[config.mk]
export PLATFORM = ihp-sg13g2
export DESIGN_NAME = matriz_leds_varredura_flat
export DESIGN_NICKNAME = d
export VERILOG_FILES = /design/src/rtl/matriz_leds_varredura_if.sv /design/src/rtl/matriz_leds_varredura.sv /design/src/flat_wrapper.sv
export SDC_FILE = /design/constraint.sdc
export NUM_CORES = 1
export LEC_CHECK = 0
export ABC_AREA = 1
export ABC_CLOCK_PERIOD_IN_PS = 1200
export BUFFER_PORTS_ARGS = -buffer_cell sg13g2_buf_2
export CAP_MARGIN = 20
export CORE_MARGIN = 20
export CORE_UTILIZATION = 35
export CTS_CLUSTER_SIZE = 7
export DETAILED_ROUTE_END_ITERATION = 7
export PLACE_DENSITY = 0.51
export SETUP_SLACK_MARGIN = 0.5
export SKIP_LAST_GASP = 1
export SLEW_MARGIN = 5
export SYNTH_ARGS = -nofsm -noshare
export SYNTH_HDL_FRONTEND = slang
export SYNTH_SLANG_ARGS = --single-unit
[constraint.sdc]
create_clock -name clk -period 1.2 [get_ports clk]
set_input_delay 0.06 -clock clk [delete_from_list [all_inputs] [get_ports clk]]
set_output_delay 0.06 -clock clk [all_outputs]
set_load 0.05 [all_outputs]
[src/rtl/matriz_leds_varredura_if.sv]
// Signal bundle between the display logic (master) and the LED-matrix scanner (slave).
// Carries the frame-store write port, swap/blink controls and the matrix pin drive.
interface matriz_leds_varredura_if #(
   parameter int unsigned N_LINHAS  = 7,
   parameter int unsigned N_COLUNAS = 5
) ();
   localparam int unsigned CW = (N_COLUNAS > 1) ? $clog2(N_COLUNAS) : 1;

   logic                 enable;
   logic                 wr_en;
   logic [CW-1:0]        wr_col;
   logic [N_LINHAS-1:0]  wr_data;
   logic                 swap_req;
   logic                 pisca;
   logic [N_LINHAS-1:0]  linhas;
   logic [N_COLUNAS-1:0] colunas;
   logic                 frame_fim;
   logic                 swap_pend;
   logic                 swap_feito;

   modport master (
      output enable, wr_en, wr_col, wr_data, swap_req, pisca,
      input  linhas, colunas, frame_fim, swap_pend, swap_feito
   );

   modport slave (
      input  enable, wr_en, wr_col, wr_data, swap_req, pisca,
      output linhas, colunas, frame_fim, swap_pend, swap_feito
   );
endinterface

[src/rtl/matriz_leds_varredura.sv]
// Self-scanning LED-matrix driver: column-slot timer with blanking, double-buffered
// frame store swapped on frame boundaries, optional frame-counted blink.
module matriz_leds_varredura #(
   parameter int unsigned N_LINHAS          = 7,
   parameter int unsigned N_COLUNAS         = 5,
   parameter int unsigned DIV_TICKS         = 1000,
   parameter int unsigned BLANK_TICKS       = 2,
   parameter bit          LINHA_ATIVA_BAIXA = 1'b1,
   parameter int unsigned BLINK_FRAMES      = 32
) (
   input logic                      clk,
   input logic                      reset,
   matriz_leds_varredura_if.slave   bus
);
   localparam int unsigned CW = (N_COLUNAS > 1) ? $clog2(N_COLUNAS) : 1;
   localparam int unsigned TW = (DIV_TICKS > 1) ? $clog2(DIV_TICKS) : 1;
   localparam int unsigned BW = (BLINK_FRAMES > 1) ? $clog2(BLINK_FRAMES) : 1;

   localparam logic [TW-1:0]       TICK_MAX   = TW'(DIV_TICKS - 1);
   localparam logic [TW-1:0]       TICK_BLANK = TW'(BLANK_TICKS);
   localparam logic [CW-1:0]       COL_MAX    = CW'(N_COLUNAS - 1);
   localparam logic [BW-1:0]       BLINK_ULT  = BW'(BLINK_FRAMES - 1);
   localparam logic [N_LINHAS-1:0] LINHAS_OFF = {N_LINHAS{LINHA_ATIVA_BAIXA}};

   logic [TW-1:0]        tick_q, tick_d;
   logic [CW-1:0]        col_q, col_d;
   logic                 sel_q, sel_d;
   logic                 pend_q, pend_d;
   logic [BW-1:0]        blink_q, blink_d;
   logic                 fase_q, fase_d;
   logic [N_LINHAS-1:0]  mem_q [2][N_COLUNAS];
   logic [N_LINHAS-1:0]  linhas_q, linhas_d;
   logic [N_COLUNAS-1:0] colunas_q, colunas_d;
   logic                 frame_fim_q, frame_fim_d;
   logic                 swap_feito_q, swap_feito_d;

   logic                 fim;
   logic                 aceso;
   logic                 wr_ok;
   logic [N_LINHAS-1:0]  frente;
   logic [N_LINHAS-1:0]  linhas_rev;

   assign wr_ok = bus.wr_en && (32'(bus.wr_col) < N_COLUNAS);

   always_comb begin
      tick_d       = tick_q;
      col_d        = col_q;
      sel_d        = sel_q;
      pend_d       = pend_q | bus.swap_req;
      blink_d      = blink_q;
      fase_d       = fase_q;
      swap_feito_d = 1'b0;
      fim          = bus.enable && (col_q == COL_MAX) && (tick_q == TICK_MAX);

      if (!bus.enable) begin
         tick_d = '0;
         col_d  = '0;
      end else if (tick_q == TICK_MAX) begin
         tick_d = '0;
         col_d  = (col_q == COL_MAX) ? '0 : col_q + 1'b1;
      end else begin
         tick_d = tick_q + 1'b1;
      end

      // A request arriving in the frame-end cycle itself is honoured at that boundary.
      if (fim && pend_d) begin
         sel_d        = ~sel_q;
         pend_d       = 1'b0;
         swap_feito_d = 1'b1;
      end

      if (!bus.enable || !bus.pisca) begin
         blink_d = '0;
         fase_d  = 1'b1;
      end else if (fim) begin
         if (blink_q == BLINK_ULT) begin
            blink_d = '0;
            fase_d  = ~fase_q;
         end else begin
            blink_d = blink_q + 1'b1;
         end
      end
   end

   always_comb begin
      frente = mem_q[sel_q][col_q];
      for (int unsigned r = 0; r < N_LINHAS; r++) begin
         linhas_rev[r] = frente[N_LINHAS-1-r];
      end
      aceso       = bus.enable && !(bus.pisca && !fase_q) && (tick_q >= TICK_BLANK);
      colunas_d   = aceso ? (N_COLUNAS'(1) << col_q) : '0;
      linhas_d    = aceso ? (linhas_rev ^ LINHAS_OFF) : LINHAS_OFF;
      frame_fim_d = fim;
   end

   always_ff @(posedge clk) begin
      if (reset) begin
         tick_q       <= '0;
         col_q        <= '0;
         sel_q        <= 1'b0;
         pend_q       <= 1'b0;
         blink_q      <= '0;
         fase_q       <= 1'b1;
         mem_q        <= '{default: '0};
         linhas_q     <= LINHAS_OFF;
         colunas_q    <= '0;
         frame_fim_q  <= 1'b0;
         swap_feito_q <= 1'b0;
      end else begin
         tick_q       <= tick_d;
         col_q        <= col_d;
         sel_q        <= sel_d;
         pend_q       <= pend_d;
         blink_q      <= blink_d;
         fase_q       <= fase_d;
         linhas_q     <= linhas_d;
         colunas_q    <= colunas_d;
         frame_fim_q  <= frame_fim_d;
         swap_feito_q <= swap_feito_d;
         // Back buffer is selected by the pre-swap sel, so a swap-cycle write hits the new front.
         if (wr_ok) begin
            mem_q[~sel_q][bus.wr_col] <= bus.wr_data;
         end
      end
   end

   assign bus.linhas     = linhas_q;
   assign bus.colunas    = colunas_q;
   assign bus.frame_fim  = frame_fim_q;
   assign bus.swap_pend  = pend_q;
   assign bus.swap_feito = swap_feito_q;
endmodule

[src/flat_wrapper.sv]
// flat-port wrapper written by rule: the top's interface ports become plain ports
module matriz_leds_varredura_flat 
#(
   parameter int unsigned N_LINHAS          = 7,
   parameter int unsigned N_COLUNAS         = 5,
   parameter int unsigned DIV_TICKS         = 1000,
   parameter int unsigned BLANK_TICKS       = 2,
   parameter bit          LINHA_ATIVA_BAIXA = 1'b1,
   parameter int unsigned BLINK_FRAMES      = 32
)
  (clk, reset, bus_enable, bus_wr_en, bus_wr_col, bus_wr_data, bus_swap_req, bus_pisca, bus_linhas, bus_colunas, bus_frame_fim, bus_swap_pend, bus_swap_feito);
  matriz_leds_varredura_if #(.N_LINHAS(N_LINHAS), .N_COLUNAS(N_COLUNAS)) bus_i ();
  input logic clk;
  input logic reset;
  input wire logic [$bits(bus_i.enable)-1:0] bus_enable;
  input wire logic [$bits(bus_i.wr_en)-1:0] bus_wr_en;
  input wire logic [$bits(bus_i.wr_col)-1:0] bus_wr_col;
  input wire logic [$bits(bus_i.wr_data)-1:0] bus_wr_data;
  input wire logic [$bits(bus_i.swap_req)-1:0] bus_swap_req;
  input wire logic [$bits(bus_i.pisca)-1:0] bus_pisca;
  output wire logic [$bits(bus_i.linhas)-1:0] bus_linhas;
  output wire logic [$bits(bus_i.colunas)-1:0] bus_colunas;
  output wire logic [$bits(bus_i.frame_fim)-1:0] bus_frame_fim;
  output wire logic [$bits(bus_i.swap_pend)-1:0] bus_swap_pend;
  output wire logic [$bits(bus_i.swap_feito)-1:0] bus_swap_feito;
  assign bus_i.enable = bus_enable;
  assign bus_i.wr_en = bus_wr_en;
  assign bus_i.wr_col = bus_wr_col;
  assign bus_i.wr_data = bus_wr_data;
  assign bus_i.swap_req = bus_swap_req;
  assign bus_i.pisca = bus_pisca;
  assign bus_linhas = bus_i.linhas;
  assign bus_colunas = bus_i.colunas;
  assign bus_frame_fim = bus_i.frame_fim;
  assign bus_swap_pend = bus_i.swap_pend;
  assign bus_swap_feito = bus_i.swap_feito;
  matriz_leds_varredura #(.N_LINHAS(N_LINHAS), .N_COLUNAS(N_COLUNAS), .DIV_TICKS(DIV_TICKS), .BLANK_TICKS(BLANK_TICKS), .LINHA_ATIVA_BAIXA(LINHA_ATIVA_BAIXA), .BLINK_FRAMES(BLINK_FRAMES)) u_core (.clk(clk), .reset(reset), .bus(bus_i));
endmodule
==> flow_summary.yaml, run 1 <==
worst_setup_path:
  reg2reg_slack_ns: 0.08
  rr_startpoint: "u_core.tick_q[1]"
  worst-path-buf-inv: 2
  path_delay_family: "simple AND/OR/NAND/NOR gates"
  cp.required_ns: 1.38
  worstRegToRegCells: 9
  slowest_stage: "dfrbpq_2"
  slowest_delay_ns: 0.20
  start_kind: "flop"
  arrival_ns: 1.31
  cp_cell_sequence: "nand2_2, buf_2, nor2_2, nand2_2, nor2_2, nand2_2, buf_8, o21ai_1, and2_1"
  endpoint_kind: "flop"
  r2r-end: "u_core.blink_q[3]"
  cp_max_fo: 4
  crit_type: "flop to flop"
  crit_top_cell: "nand2_2"
timing:
  setup_violations: 0
  worst_slew_pin_slew_ns: 0.222
  drv_fanout: 1
  grt_setup_unrepaired: "yes"
  setup_tns_ns: 0
  slew_viol_final: 0
  fin_ws_ns: 0.0756
  post-route-period-util: 0.937
  hold_violations: 0
  clock_skew_ns: 0.00455
  min_period_ns: 1.12
  relSlewSlack: 0.912
  clock.fmax_ghz: 0.889
clock_tree:
  clk_pin_slew_ns: 0.03
  numCtsBuffers: 17
  cts_max_path_buffers: 2
  cts_sinks: 105
  cts_tree: "built"
  worstSkewPairLatency_ns: 0.30
  root_buffer: "buf_8"
  htree_levels: 4
place:
  dp_slack_ns: 0.0172
  io_buffers: 30
  placed_cells: 753
  placed_area_sq_um: 10700
  gp_congestion: 0.478
  hpwl_um: 14000
global_route:
  grt_antenna_before_repair: 0
  grt_use_total: 0.0665
  grt_pass1_wl_um: 30500
  grt_pass1_vias: 4752
  overflow: 0
  grt_max_degree: 17
floorplan:
  die_w_um: 201
  fp.dieH_um: 201
  die_area_sq_um: 40600
  rows: 41
  core-area_sq_um: 24900
  initial_core_util: 0.366
  ioPinCount: 31
  tapCellCount: 0
finish:
  nets: 887
  drive_above_1_share: 0.255
  final_cells: 884
  regArea_sq_um: 5170
  antennaDiodeCount: 0
  nFillCells: 1409
  multi_input_area_sq_um: 3550
  design_area_sq_um: 13100
  postLayoutCoreUtil: 0.528
  syn_to_final_growth_pct: 44.1
drt:
  routed_via_density: 5.12
  drtIter0Drc: 151
  final_antenna_net_count: 0
  wl_um: 19500
  drcViolationCount: 0
  routed-via-count: 4528
  first_pass_iters: 4
  detail_route.wl_per_cell_um: 22.1
logic_synthesis:
  ys_ff_latch: 105
  yosys-top-cells-count: "dfrbpq_1, inv_1, a21oi_1"
  synth_ff_type: "dfrbpq_1"
  netlist_area_sq_um: 9120
  ys_warn_count: 1
  avgSynthCellArea_sq_um: 15.4
  yosysTopAreaCellShare: 0.564
  synth.distinct_cells: 26
  synth.most_common_cell: "dfrbpq_1"
  yosysTopAreaCell: "dfrbpq_1"
  yosys-top-cells-area: "dfrbpq_1, a21oi_1, o21ai_1"
  synth_cells: 594
  ys_seq_area_frac: 0.564
worst_hold_path:
  min_path_cells: 3
  hold_class: "input port to flop"
  min_from: "bus_wr_data[1]"
  holdPathEnd: "u_core.mem_q[43]"
power:
  power_leakage_nw: 823
  vdd_drop_max_mv: 12.8
  power.density_nw_per_um2: 626
run:
  drv_cap: 0
outcome:
  status: "finished with violations"
  failed_checks: "fanout limit"
-- power breakdown --
part	internal [mW]	switching [mW]	total, mW
Combinational	0.104	0.190	0.295
Clock	2.09	1.08	3.17
Sequential	4.76	0.0151	4.77
Total	6.95	1.28	8.23
-- final cells by class --
type	instances	area share
inverters	96	0.0414
tie cells	105	0.0580
multi-input cells	357	0.270
repair buffers	189	0.173
clock inverters	7	0.00290
clock buffers	25	0.0614
flip-flops and latches	105	0.393
-- layer usage --
layer	global-route usage	wire length (um)	up-vias
Metal5	0	0	-
Metal4	0	276	0
Metal3	0.116	9280	60
Metal2	0.153	9960	1985
Metal1	-	-	2483
-- logic make-up (layout without fill, tap and decap cells) --
family                    after synthesis  in the layout  synth area share
and+or+nand+nor                       173            173             0.160
xor gates and xnor gates                1              1           0.00159
other                                   1            105          0.000796
AOI/OAI and AO/OA                     183            183             0.185
DFF                                   105            105             0.564
buffers and inverters                 131            317            0.0893
-- cells in the final DEF (no fill, tap or decap), types with 19 or more instances in the layout --
cell | Yosys | final
a21oi_1 | 86 | 41
a21oi_2 | 0 | 45
buf_1 | 18 | 102
buf_2 | 16 | 37
buf_8 | 0 | 42
dfrbpq_1 | 105 | 90
inv_1 | 95 | 95
nand2_1 | 62 | 46
nand2_2 | 3 | 19
nand3_1 | 19 | 19
nor2_1 | 42 | 29
nor2_2 | 7 | 20
o21ai_1 | 83 | 83
tiehi | 1 | 105
-- state kept, by name (all words and copies together) (netlist names) --
signal / cells
u_core.blink_q: 5
u_core.bus.colunas: 5
u_core.bus.frame_fim: 1
u_core.bus.linhas: 7
u_core.bus.swap_feito: 1
u_core.bus.swap_pend: 1
u_core.col_q: 3
u_core.fase_q: 1
u_core.mem_q: 70
u_core.sel_q: 1
u_core.tick_q: 10
-- worst max-delay path by stage --
stage,startpoint,end,slack (ns),depth (start not counted)
5_1_grt,u_core.tick_q[1],u_core.blink_q[2],-0.01,10
3_5_place_dp,u_core.sel_q,u_core.bus.linhas[4],0.02,6
3_3_place_gp,u_core.sel_q,u_core.bus.linhas[4],0.02,6
4_1_cts,u_core.tick_q[1],u_core.blink_q[3],0.15,8
2_1_floorplan,u_core.col_q[1],u_core.fase_q,0.28,7
6_report,u_core.tick_q[1],u_core.blink_q[3],0.08,9
-- stage by stage --
| stage | hold WS, ns | total power [mW] |
|---|---|---|
| detailed placement | 0.245 | 5.06 |
| global route | 0.0134 | 8.45 |
| CTS | 0.00312 | 8.27 |
| global placement | 0.245 | 5.05 |
| floorplan | 0.204 | 4.99 |
| finish | 0.0144 | 8.23 |
-- worst min-delay path: cells and delay by family --
family,cells,cell delay (ns)
compound gates,2,0.14
buf+inv,1,0.08
-- timing repair --
action                                 4_1_cts  5_1_grt
endpoints found under the hold margin       12        0
gates resized for setup                    114       33
setup buffers                               68       24
pin swaps                                   26       12
hold buffers                                 7        0
setup endpoints to repair                  113      115
No activity file was read; power rests on OpenSTA's default activity.
==> run 2: changes to the inputs <==
--- a/config.mk
+++ b/config.mk
@@ -13,6 +13,7 @@
 export CORE_UTILIZATION = 35
 export CTS_CLUSTER_SIZE = 7
 export DETAILED_ROUTE_END_ITERATION = 7
+export MAX_ROUTING_LAYER = Metal4
 export PLACE_DENSITY = 0.51
 export SETUP_SLACK_MARGIN = 0.5
 export SKIP_LAST_GASP = 1
==> constraint.sdc (replaced) <==
create_clock -name clk -period 1.2 [get_ports clk]
set_input_delay 0.06 -clock clk [delete_from_list [all_inputs] [get_ports clk]]
set_output_delay 0.06 -clock clk [all_outputs]
set_load 0.1 [all_outputs]
==> flow_summary.yaml, run 2 (synthesis gave the netlist of run 1 again) <==
outcome:
  status: "finished with violations"
  failed_checks: "fanout limit"
finish:
  regArea_sq_um: 5190
  nFillCells: 1469
  drive_above_1_share: 0.288
  multi_input_area_sq_um: 3650
  final_common_cell: "buf_1"
  largest_register_ffs: 70
  final_cell_mix: "buf_1, tiehi, inv_1"
  postLayoutCoreUtil: 0.537
  design_area_sq_um: 13400
  antennaDiodeCount: 0
  syn_to_final_growth_pct: 46.7
  nets: 895
  largest_register: "u_core.mem_q"
drt:
  routed-wl-metal3_um: 9500
  detail_route.wl_per_cell_um: 22.0
  first_pass_iters: 4
  metal4WireLength_um: 95
  routed_via_density: 5.12
  drcViolationCount: 0
  wl_metal2_um: 10000
  routed-via-count: 4563
  wl_um: 19600
  final_antenna_net_count: 0
  drtIter0Drc: 124
global_route:
  overflow: 0
  grt_pass1_wl_um: 30200
  grt_use_metal4: 0
  grt_use_total: 0.0922
  grt_busiest_layer: "Metal2"
  grt_pass1_vias: 4672
  grt_antenna_before_repair: 0
  grt_use_metal3: 0.120
  grt_max_degree: 17
  use_metal2: 0.149
floorplan:
  tapCellCount: 0
  core-area_sq_um: 24900
  initial_core_util: 0.366
  die_area_sq_um: 40600
  ioPinCount: 31
  die_w_um: 201
  fp.dieH_um: 201
  rows: 41
timing:
  relSlewSlack: 0.899
  drv_fanout: 1
  setup_tns_ns: 0
  worst_slew_pin_slew_ns: 0.253
  grt_setup_unrepaired: "yes"
  hold_violations: 0
  setup_violations: 0
  clock_skew_ns: 0.00606
  clock.fmax_ghz: 0.989
  post-route-period-util: 0.843
  slew_viol_final: 0
  min_period_ns: 1.01
clock_tree:
  htree_levels: 4
  worstSkewPairLatency_ns: 0.31
  cts_tree: "built"
  cts_sinks: 105
  numCtsBuffers: 17
  root_buffer: "buf_8"
  clk_pin_slew_ns: 0.03
  cts_max_path_buffers: 2
power:
  power.switching_mw: 1.30
  vdd_drop_max_mv: 21.0
  power_leakage_nw: 796
  p_int_mw: 6.96
  swShare: 0.157
  pwr-share-clk: 0.384
  combPwrFrac: 0.037
  power.density_nw_per_um2: 617
  power.share.sequential: 0.578
place:
  placed_area_sq_um: 10700
  io_buffers: 30
  hpwl_um: 14200
  gp_congestion: 0.591
worst_setup_path:
  crit_type: "flop to flop"
  cp.required_ns: 1.38
  slowest_stage: "dfrbpq_2"
  endpoint_kind: "flop"
  slowest_delay_ns: 0.20
  start_kind: "flop"
  arrival_ns: 1.19
  cp_cell_sequence: "nand2_2, buf_1, buf_1, buf_1, buf_2, buf_1, buf_1, buf_1, inv_2, nor2_1, nor3_2"
  cp_max_fo: 4
  crit_top_cell: "buf_1"
run:
  drv_cap: 0
worst_hold_path:
  hold_class: "input port to flop"
run 2: final timing paths:
kind | startpoint | to | slack, ns | depth (start not counted)
min | reset | u_core.col_q[1] | 0.008 | 4
min reg2reg | u_core.mem_q[4] | u_core.mem_q[4] | 0.29 | 2
max reg2reg | u_core.tick_q[1] | u_core.tick_q[2] | 0.19 | 11
max | u_core.tick_q[1] | u_core.tick_q[2] | 0.19 | 11
run 2: stage by stage:
step	power, mW	worst slack [ns]	hold slack, ns	cells
2_1_floorplan	4.99	0.278	0.204	698
3_3_place_gp	5.06	0.129	0.238	755
3_5_place_dp	5.07	0.0935	0.241	755
4_1_cts	8.29	0.204	-0.0922	870
5_1_grt	8.49	0.109	-0.00296	892
6_report	8.26	0.189	0.00843	892
run 2: layout make-up:
class	instances	share of cell area
Sequential cell	105	0.387
Multi-Input combinational cell	357	0.273
Timing Repair Buffer	197	0.178
Clock buffer	25	0.0603
Tie cell	105	0.0569
Inverter	96	0.0419
Clock inverter	7	0.00285
run 2: power by group through the flow:
stage | sequential, mW | combinational (mW) | clock (mW)
after floorplan | 4.82 | 0.173 | 0
after global placement | 4.82 | 0.247 | 0
after detailed placement | 4.82 | 0.250 | 0
after CTS | 4.77 | 0.291 | 3.22
after global routing | 4.78 | 0.341 | 3.37
final | 4.78 | 0.307 | 3.18
run 2: what timing repair did:
action                                  4_1_cts  5_1_grt
resized for setup                           133       48
endpoints found under the setup margin      119      118
hold buffers                                  6        1
pin swaps                                    28       30
setup buffers                                77       21
hold endpoints to repair                     15        3
run 2: routing by layer:
metal   share of wire  vias up
Metal1              -     2512
Metal2           0.51     2021
Metal3           0.48       30
Metal4         0.0048        0
Metal5              0        -
run 2: worst max-delay path: cells and delay by family (launching register included):
kind / cells / cell delay [ns]
AND/OR/NAND/NOR: 3 / 0.17
buffers and inverters: 8 / 0.52
flip-flops: 1 / 0.20
